**config.mk**
```make
export PLATFORM = asap7
export DESIGN_NAME = multicycle_control_unit
export DESIGN_NICKNAME = d
export VERILOG_FILES = /design/src/rtl/multicycle_control_unit.sv
export SDC_FILE = /design/constraint.sdc
export NUM_CORES = 1
export LEC_CHECK = 0
export BUFFER_PORTS_ARGS = -buffer_cell BUFx4_ASAP7_75t_R
export CORE_MARGIN = 3
export CORE_UTILIZATION = 47
export CORNER = TC
export DETAILED_ROUTE_END_ITERATION = 8
export GPL_TIMING_DRIVEN = 0
export PLACE_DENSITY = 0.81
export SLEW_MARGIN = 40
export SYNTH_ARGS = -nofsm -noshare
export SYNTH_HDL_FRONTEND = slang
export SYNTH_SLANG_ARGS = --single-unit
```
**constraint.sdc**
```tcl
# times in ps, capacitances in fF
create_clock -name clk -period 390 [get_ports clk]
set_input_delay 0 -clock clk [delete_from_list [all_inputs] [get_ports clk]]
set_output_delay 0 -clock clk [all_outputs]
set_load 1 [all_outputs]
```
**src/rtl/multicycle_control_unit.sv**
```systemverilog
// Main FSM and decode for the multicycle ARM-subset datapath.
// Moore outputs per state, gated by the condition check against the NZCV register.
module multicycle_control_unit #(
   parameter logic [3:0] FLAGS_RESET = 4'b0000
) (
   input  logic       clk,
   input  logic       reset,
   input  logic [3:0] cond,
   input  logic [1:0] op,
   input  logic [5:0] funct,
   input  logic [3:0] rd,
   input  logic [3:0] alu_flags,
   output logic       pc_write,
   output logic       adr_src,
   output logic       mem_write,
   output logic       ir_write,
   output logic       reg_write,
   output logic [1:0] result_src,
   output logic       alu_src_a,
   output logic [1:0] alu_src_b,
   output logic [1:0] alu_control,
   output logic [1:0] imm_src,
   output logic [1:0] reg_src,
   output logic [3:0] flags
);

   typedef enum logic [3:0] {
      S_FETCH, S_DECODE, S_MEM_ADR, S_MEM_READ, S_MEM_WB,
      S_MEM_WRITE, S_EXEC_R, S_EXEC_I, S_ALU_WB, S_BRANCH
   } state_t;

   state_t     state, state_next;
   logic [3:0] flags_q;
   logic       reg_w, mem_w, next_pc, branch, alu_op;
   logic       cond_ex;
   logic       cmd_known, cmd_arith;
   logic       flags_we;

   assign flags   = flags_q;
   assign imm_src = op;
   assign reg_src = {op == 2'b01, op == 2'b10};

   always_ff @(posedge clk) begin
      if (reset) begin
         state   <= S_FETCH;
         flags_q <= FLAGS_RESET;
      end else begin
         state <= state_next;
         if (flags_we) begin
            flags_q[3:2] <= alu_flags[3:2];
            if (cmd_arith) flags_q[1:0] <= alu_flags[1:0];
         end
      end
   end

   // ARM condition evaluation against the registered NZCV
   always_comb begin
      cond_ex = 1'b0;
      case (cond)
         4'b0000: cond_ex = flags_q[2];
         4'b0001: cond_ex = ~flags_q[2];
         4'b0010: cond_ex = flags_q[1];
         4'b0011: cond_ex = ~flags_q[1];
         4'b0100: cond_ex = flags_q[3];
         4'b0101: cond_ex = ~flags_q[3];
         4'b0110: cond_ex = flags_q[0];
         4'b0111: cond_ex = ~flags_q[0];
         4'b1000: cond_ex = flags_q[1] & ~flags_q[2];
         4'b1001: cond_ex = ~flags_q[1] | flags_q[2];
         4'b1010: cond_ex = (flags_q[3] == flags_q[0]);
         4'b1011: cond_ex = (flags_q[3] != flags_q[0]);
         4'b1100: cond_ex = ~flags_q[2] & (flags_q[3] == flags_q[0]);
         4'b1101: cond_ex = flags_q[2] | (flags_q[3] != flags_q[0]);
         4'b1110: cond_ex = 1'b1;
         default: cond_ex = 1'b0;
      endcase
   end

   // Unrecognised commands fall back to ADD and never touch the flags
   always_comb begin
      alu_control = 2'b00;
      cmd_known   = 1'b0;
      cmd_arith   = 1'b0;
      if (alu_op) begin
         case (funct[4:1])
            4'b0100: begin alu_control = 2'b00; cmd_known = 1'b1; cmd_arith = 1'b1; end
            4'b0010: begin alu_control = 2'b01; cmd_known = 1'b1; cmd_arith = 1'b1; end
            4'b0000: begin alu_control = 2'b10; cmd_known = 1'b1; end
            4'b1100: begin alu_control = 2'b11; cmd_known = 1'b1; end
            default: alu_control = 2'b00;
         endcase
      end
   end

   assign flags_we  = ((state == S_EXEC_R) || (state == S_EXEC_I)) &&
                      funct[0] && cond_ex && cmd_known;
   assign reg_write = reg_w & cond_ex;
   assign mem_write = mem_w & cond_ex;
   assign pc_write  = next_pc | (cond_ex & (branch | (reg_w & (rd == 4'hF))));

   always_comb begin
      state_next = S_FETCH;
      adr_src    = 1'b0;
      ir_write   = 1'b0;
      result_src = 2'b00;
      alu_src_a  = 1'b0;
      alu_src_b  = 2'b00;
      reg_w      = 1'b0;
      mem_w      = 1'b0;
      next_pc    = 1'b0;
      branch     = 1'b0;
      alu_op     = 1'b0;
      case (state)
         S_FETCH: begin
            alu_src_a  = 1'b1;
            alu_src_b  = 2'b10;
            result_src = 2'b10;
            ir_write   = 1'b1;
            next_pc    = 1'b1;
            state_next = S_DECODE;
         end
         S_DECODE: begin
            alu_src_a  = 1'b1;
            alu_src_b  = 2'b10;
            result_src = 2'b10;
            case (op)
               2'b00:   state_next = funct[5] ? S_EXEC_I : S_EXEC_R;
               2'b01:   state_next = S_MEM_ADR;
               2'b10:   state_next = S_BRANCH;
               default: state_next = S_FETCH;
            endcase
         end
         S_MEM_ADR: begin
            alu_src_b  = 2'b01;
            state_next = funct[0] ? S_MEM_READ : S_MEM_WRITE;
         end
         S_MEM_READ: begin
            adr_src    = 1'b1;
            state_next = S_MEM_WB;
         end
         S_MEM_WB: begin
            result_src = 2'b01;
            reg_w      = 1'b1;
         end
         S_MEM_WRITE: begin
            adr_src = 1'b1;
            mem_w   = 1'b1;
         end
         S_EXEC_R: begin
            alu_op     = 1'b1;
            state_next = S_ALU_WB;
         end
         S_EXEC_I: begin
            alu_src_b  = 2'b01;
            alu_op     = 1'b1;
            state_next = S_ALU_WB;
         end
         S_ALU_WB: reg_w = 1'b1;
         S_BRANCH: begin
            alu_src_b  = 2'b01;
            result_src = 2'b10;
            branch     = 1'b1;
         end
         default: state_next = S_FETCH;
      endcase
   end

endmodule

```
==> results of run 1 <==
## area by class of cell
| cell class | instances | area (um2) | area share, % |
|---|---|---|---|
| inverter | 16 | 0.729 | 4.34 |
| tap | 34 | 0.991 | 5.91 |
| sequential | 8 | 2.33 | 13.9 |
| multi-input combinational | 74 | 7.74 | 46.1 |
| buffer | 7 | 0.510 | 3.04 |
| timing repair buffer | 42 | 4.26 | 25.4 |
| clock buffer | 3 | 0.219 | 1.30 |
## state kept, by name, indices dropped and copies added, names as in the netlist
signal	count
flags	4
state	4
## per-stage QoR
step	setup WS, ps	util [%]	cell area [um2]	power (W)
2_1_floorplan	100	-	11.3	0.0000448
3_3_place_gp	92.1	73.9	16.5	0.0000600
3_5_place_dp	92.1	73.9	16.5	0.0000603
4_1_cts	67.0	75.2	16.8	0.0000754
5_1_grt	55.5	75.2	16.8	0.0000780
6_report	68.7	75.2	16.8	0.0000751
## synth_stat cells (all sizes together) (2+ instances only)
cell type  count
AND2           6
AND3          10
AND4           5
AO21           6
AOI21          2
BUF            7
DFFHQN         8
INV           16
NAND2          5
NAND3          2
NOR2           6
OA21           7
OA211         10
OR3            4
OR4            2
XNOR2          2
XOR2           2
## worst max-delay path, delay by kind of cell, from the launching register on
kind            cells  cell delay [ps]
flops               1               65
xor+xnor            1               45
simple gates        2               58
compound gates      4               91
buf+inv             1               25
## layer usage
metal | up-vias | GRT usage (%) | wire, um
M7 | - | 0 | 0
M6 | 0 | 0 | 0
M5 | 0 | 3.00 | 52
M4 | 34 | 2.48 | 41
M3 | 61 | 6.07 | 144
M2 | 543 | 5.21 | 96
M1 | 456 | - | -
## power by group
part | leakage, nW | switching [W] | internal (W)
sequential | 1.77 | 0.000000490 | 0.0000255
combinational | 15.2 | 0.0000135 | 0.0000199
clock | 0.205 | 0.00000783 | 0.00000787
## path summary, 6_finish.rpt
kind	startpoint	slack (ps)	endpoint	cells past startpoint
max reg2reg	flags[3]$_SDFFE_PP0P_	90	flags[1]$_SDFFE_PP0P_	7
min reg2reg	state[3]$_SDFF_PP0_	89	state[0]$_SDFF_PP0_	2
min	alu_flags[3]	3	flags[3]$_SDFFE_PP0P_	2
max	flags[3]$_SDFFE_PP0P_	69	pc_write	8
## kinds of logic (layout without fill, tap and decap cells)
family	Yosys count	count (layout)	share of synthesized area, %
and+or+nand+nor	41	41	34.0
xor gates and xnor gates	4	4	5.67
AOI/OAI and AO/OA	29	29	28.7
DFF	8	8	20.6
buffers and inverters	23	68	11.0
==> out/summary.log, run 1 <==
[run_status] outcome complete, no violations
[clocking] Clock H-tree levels 1
[power] standby leakage power 17.2 nW
[detailed_routing] Antenna Violating Nets Remaining 0
[global_route] first-pass GRT wire length 516 um
[floorplan] Die Y-Extent 10.9 um
[sta] Peak Freq 3110 MHz
[floorplan] core area 22.3 um2
[global_route] GRT Total Usage 3.37%
[final_layout] share of layout cells above drive strength 1 56.0%
[sta] total negative setup slack 0 ps
[power] Power Dens Cells 4470 nW/um2
[worst_setup_path] highest net fanout along the worst path 3
[final_layout] most frequent standard cell in the layout excluding fill and tap cells BUFx4_ASAP7_75t_R
[placed_design] number of cells in the design after placement 180
[final_layout] Finished Layout Cells 184
[placed_design] sum of net half-perimeters after detailed placement 297 um
[floorplan] Die X 10.9 um
[synth] top post-synthesis cells by area DFFHQNx1_ASAP7_75t_R 21%, OA211x2_ASAP7_75t_R 10%, AND3x1_ASAP7_75t_R 7.7%, OA21x2_ASAP7_75t_R 6.3%, INVx1_ASAP7_75t_R 5.4%
[sta] Hold Fails Final Rpt 0
[global_route] pin count of the biggest net entering global routing 11
[detailed_routing] post-DR wirelength/cell 1.82 um
[floorplan] top-level I/O count 42
[clocking] clock tree from TritonCTS done
[floorplan] initial core utilization 50.7%
[hold_path] class of the most critical hold timing path in -> reg
[synth] Synth area leader DFFHQNx1_ASAP7_75t_R
[worst_setup_path] Critical Path, Cell by Cell XNOR2x2 -> OR4x1 -> OA31x2 -> OAI22x1 -> NOR2x1 -> OA21x2 -> OA21x2 -> BUFx4
[detailed_routing] total iterations of the first detailed-routing run 2
[sta] final count of pins violating max slew 0
[clocking] CTS sink cnt 8
[detailed_routing] routed vias 1094
[placed_design] routability congestion estimate 0.494
[final_layout] Ant. Diodes 0
[final_layout] most used cells in the layout excluding fill and tap cells 41 x BUFx4_ASAP7_75t_R, 14 x INVx1_ASAP7_75t_R, 11 x BUFx2_ASAP7_75t_R
[sta] setup repair after global routing missed its margin no
[final_layout] number of filler instances in the final layout 122
[global_route] number of global-route vias before repair 1071
[synth] syn avg cell area 0.108 um2
[synth] FF+latch count, synth 8
[clocking] hold buffer count at cts 1
[floorplan] Die ar. 119 um2
[final_layout] final-stage net count 174
[synth] library cells used by synthesis 24
[sta] Worst Clk Skew 1.68 ps
[worst_setup_path] required time at the endpoint of the critical path 390 ps
[floorplan] standard-cell row count 17
[worst_setup_path] arrival time of data at the critical path endpoint 321 ps
[worst_setup_path] cell type of the slowest stage on the worst timing path DFFHQNx1_ASAP7_75t_R
[sta] worst slack on hold paths 2.56 ps
[worst_setup_path] cell mode on critical path OA21x2_ASAP7_75t_R
[sta] Final Critical Period 321 ps
[clocking] Post-CTS Resized 0
[sta] Final Cycle Share 82.4%
[synth] area share of the largest cell type after synthesis 20.6%
[detailed_routing] Routed Wire Length 334 um
[worst_setup_path] max incr delay on CP 65 ps
[detailed_routing] via/cell ratio 5.95
[synth] area of the mapped netlist 11.3 um2
[synth] async set-or-reset flop fraction in the synthesized netlist 0%
[clocking] number of clock buffers inserted by TritonCTS 3
[clocking] CTS root buf BUFx2_ASAP7_75t_R
[worst_setup_path] kind of start point of the critical path register
[clocking] buffer levels on the longest clock path 2
[detailed_routing] # DRC 0
[sta] Worst Tran Pin Value 46.2 ps
[clocking] clock latency at the later pin of the worst-skew pair 37 ps
[job] max-cap violation count 0
[sta] final setup fails 0
[detailed_routing] Detailed Route Iter0 Violations 19
[worst_setup_path] critical path endpoint category primary output
[worst_setup_path] critical path type reg -> out
[clocking] clock transition at the registers of the reported paths 15 ps
[synth] fraction of the yosys area taken by sequential cells 20.6%
[sta] Relative slew margins 85.6%
[clocking] buffer count from post-CTS setup fixing 0
[power] largest vdd supply drop 0.00163 V
[synth] instance count of the mapped netlist 105
[global_route] overflow left after global routing 0
[synth] Synth Flop Type DFFHQNx1_ASAP7_75t_R
[synth] Post-Synthesis Net Count 127
[final_layout] area delta synth->final 48.3%
[synth] synth warn 1
[placed_design] count of input and output buffers 41
No activity file was read; power rests on OpenSTA's default activity.
==> run 2, diff against run 1 <==
==> constraint.sdc (replaced) <==
# times in ps, capacitances in fF
create_clock -name clk -period 320 [get_ports clk]
set_input_delay 0 -clock clk [delete_from_list [all_inputs] [get_ports clk]]
set_output_delay 0 -clock clk [all_outputs]
set_load 1 [all_outputs]
==> run 2 against run 1 <==
Net effect: utilization is 1.2 points higher; register-to-register slack worse by 80 ps; via count is 3.1% higher; critical path type is now reg -> reg; sequential cell count stayed put; final cell count is 1.6% higher; die area stayed put; total power is 23% higher; hold slack better by 0.17 ps; largest cell class unchanged; routed wire length is 1.5% higher.
==> out/summary.log, run 2 (synthesized netlist as in run 1, its figures left out) <==
[worst_setup_path] cell type of the slowest stage on the worst timing path DFFHQNx1_ASAP7_75t_R [unchanged]
[placed_design] count of input and output buffers 41 [unchanged]
[power] Power Dens Cells 5400 nW/um2 [was 4470 nW/um2]
[floorplan] Die ar. 119 um2 [unchanged]
[worst_setup_path] critical path type reg -> reg [was reg -> out]
[final_layout] area delta synth->final 50.8% [was 48.3%]
[clocking] clock latency at the later pin of the worst-skew pair 37 ps [about the same]
[global_route] first-pass GRT wire length 520 um [was 516 um]
[sta] Relative slew margins 85.6% [about the same]
[global_route] GRT Total Usage 3.39% [was 3.37%]
[worst_setup_path] max incr delay on CP 62 ps [was 65 ps]
[floorplan] top-level I/O count 42 [unchanged]
[worst_setup_path] Critical Path, Cell by Cell XNOR2x2 -> OR3x1 -> NAND3x1 -> OAI22x1 -> BUFx3 -> OR3x2 -> OR3x1 -> OA211x2 [was XNOR2x2 -> OR4x1 -> OA31x2 -> OAI22x1 -> NOR2x1 -> OA21x2 -> OA21x2 -> BUFx4]
[final_layout] final-stage net count 177 [was 174]
[detailed_routing] post-DR wirelength/cell 1.81 um [was 1.82 um]
[placed_design] sum of net half-perimeters after detailed placement 297 um [unchanged]
[clocking] clock tree from TritonCTS done [unchanged]
[detailed_routing] # DRC 0 [unchanged]
[worst_setup_path] buffers and inverters on the worst path 1 [unchanged]
[detailed_routing] Routed Wire Length 339 um [was 334 um]
[worst_setup_path] critical path endpoint category register [was primary output]
[hold_path] class of the most critical hold timing path in -> reg [unchanged]
[sta] final setup fails 0 [unchanged]
[worst_setup_path] RR Startpoint flags[0]$_SDFFE_PP0P_ [was flags[3]$_SDFFE_PP0P_]
[global_route] overflow left after global routing 0 [unchanged]
[placed_design] routability congestion estimate 0.494 [unchanged]
[sta] Final Critical Period 311 ps
[final_layout] share of layout cells above drive strength 1 56.9% [was 56.0%]
[final_layout] most used cells in the layout excluding fill and tap cells 40 x BUFx4_ASAP7_75t_R, 14 x INVx1_ASAP7_75t_R, 11 x BUFx2_ASAP7_75t_R [was 41 x BUFx4_ASAP7_75t_R, 14 x INVx1_ASAP7_75t_R, 11 x BUFx2_ASAP7_75t_R]
[detailed_routing] total iterations of the first detailed-routing run 3 [was 2]
[final_layout] most frequent standard cell in the layout excluding fill and tap cells BUFx4_ASAP7_75t_R [unchanged]
[floorplan] initial core utilization 50.7% [unchanged]
[worst_setup_path] cell mode on critical path OR3x1_ASAP7_75t_R [was OA21x2_ASAP7_75t_R]
[clocking] clock transition at the registers of the reported paths 15 ps [about the same]
[sta] post-route setup slack 9.23 ps [was 68.7 ps]
[worst_setup_path] kind of start point of the critical path register [unchanged]
[sta] Final Cycle Share 97.1%
[detailed_routing] Detailed Route Iter0 Violations 23 [was 19]
[clocking] buffer levels on the longest clock path 2 [unchanged]
[placed_design] number of cells in the design after placement 180 [unchanged]
[job] max-cap violation count 0 [unchanged]
[hold_path] critical hold path startpoint alu_flags[2] [was alu_flags[3]]
[sta] Worst Clk Skew 1.79 ps [was 1.68 ps]
[run_status] outcome complete, no violations [unchanged]
[final_layout] flip-flop and latch area 2.33 um2 [unchanged]
[clocking] Clock H-tree levels 1 [unchanged]
[global_route] pin count of the biggest net entering global routing 11 [unchanged]
[final_layout] Finished Layout Cells 187 [was 184]
[clocking] CTS sink cnt 8 [unchanged]
[placed_design] pre-CTS setup slack 22.1 ps [was 92.1 ps]
[final_layout] area of the multi-input gates 7.74 um2 [unchanged]
[sta] setup repair after global routing missed its margin no [unchanged]
[power] standby leakage power 17.7 nW [was 17.2 nW]
[final_layout] Ant. Diodes 0 [unchanged]
[worst_setup_path] CP startpoint flags[0]$_SDFFE_PP0P_ [was flags[3]$_SDFFE_PP0P_]
[floorplan] Die X 10.9 um [unchanged]
[global_route] number of global-route vias before repair 1079 [was 1071]
[worst_setup_path] required time at the endpoint of the critical path 353 ps [was 390 ps]
[sta] Peak Freq 3220 MHz
[sta] Hold Fails Final Rpt 0 [unchanged]
[floorplan] Die Y-Extent 10.9 um [unchanged]
[final_layout] number of filler instances in the final layout 120 [was 122]
[worst_setup_path] highest net fanout along the worst path 7 [was 3]
[sta] final count of pins violating max slew 0 [unchanged]
[worst_setup_path] gate family responsible for the most delay along the worst path simple AND/OR/NAND/NOR gates [was compound AO/OA/AOI/OAI gates]
[floorplan] core area 22.3 um2 [unchanged]
[detailed_routing] routed vias 1128 [was 1094]
[detailed_routing] Antenna Violating Nets Remaining 0 [unchanged]
[worst_setup_path] arrival time of data at the critical path endpoint 344 ps [was 321 ps]
[clocking] number of clock buffers inserted by TritonCTS 3 [unchanged]
[detailed_routing] via/cell ratio 6.03 [was 5.95]
[clocking] CTS root buf BUFx2_ASAP7_75t_R [unchanged]
[power] largest vdd supply drop 0.00198 V [was 0.00163 V]
[sta] total negative setup slack 0 ps [unchanged]
[sta] Worst Tran Pin Value 46.2 ps [about the same]
[floorplan] standard-cell row count 17 [unchanged]
-- run 2: cell count changes in the layout (fill, tap and decap cells not counted), sizes merged --
cell  previous run  this run
BUF             52        55
-- run 2: path summary, 6_finish.rpt --
kind | end | depth (start not counted) | slack (ps)
setup / recovery | flags[1]$_SDFFE_PP0P_ | 8 | 9
hold reg to reg | state[0]$_SDFF_PP0_ | 2 | 89
setup reg to reg | flags[1]$_SDFFE_PP0P_ | 8 | 9
hold / removal | flags[2]$_SDFFE_PP0P_ | 2 | 3
-- run 2: repair_timing --
| item | in CTS | in global routing |
|---|---|---|
| endpoints found under the hold margin | 2 | 0 |
| hold buffers | 1 | 0 |
| pin swaps | 0 | 8 |
| cloned | 0 | 0 |
| resized for setup | 0 | 1 |
| setup buffers | 1 | 2 |
| endpoints found under the setup margin | 1 | 1 |
-- run 2: routing by layer --
layer	GRT usage [%]	wire (um)	vias to the layer above
M1	-	-	462
M4	2.48	41	34
M5	3.00	52	0
M2	5.24	97	563
M3	6.15	148	69
M7	0	0	-
M6	0	0	0
-- run 2: power by group --
part           total [W]  internal (W)  switching (W)  leakage, nW
clock network  0.0000190    0.00000958     0.00000946        0.205
registers      0.0000317     0.0000311    0.000000595         1.77
logic          0.0000413     0.0000247      0.0000166         15.7
total          0.0000921     0.0000654      0.0000267         17.7
-- run 2: layout make-up --
type                       instances  area share [%]
clock buffer                       3            1.28
tap                               34            5.81
timing repair buffer              45            26.6
multi-input combinational         74            45.4
sequential                         8            13.7
buffer                             7            2.99
inverter                          16            4.27
-- run 2: worst reg2reg max path: cells and delay by family (launching register included) --
kind	cells	stage delay (ps)
simple gates	4	127
flops	1	62
compound gates	2	53
xor+xnor	1	44
buf+inv	1	22
-- run 2: through the flow --
stage | utilization, % | instance area [um2] | power (W) | hold WS [ps]
5_1_grt | 76.5 | 17.1 | 0.0000958 | 0.502
6_report | 76.5 | 17.1 | 0.0000921 | 2.73
4_1_cts | 75.6 | 16.9 | 0.0000919 | 2.70
3_5_place_dp | 73.9 | 16.5 | 0.0000734 | 33.5
2_1_floorplan | - | 11.3 | 0.0000547 | 7.28
3_3_place_gp | 73.9 | 16.5 | 0.0000731 | 32.8
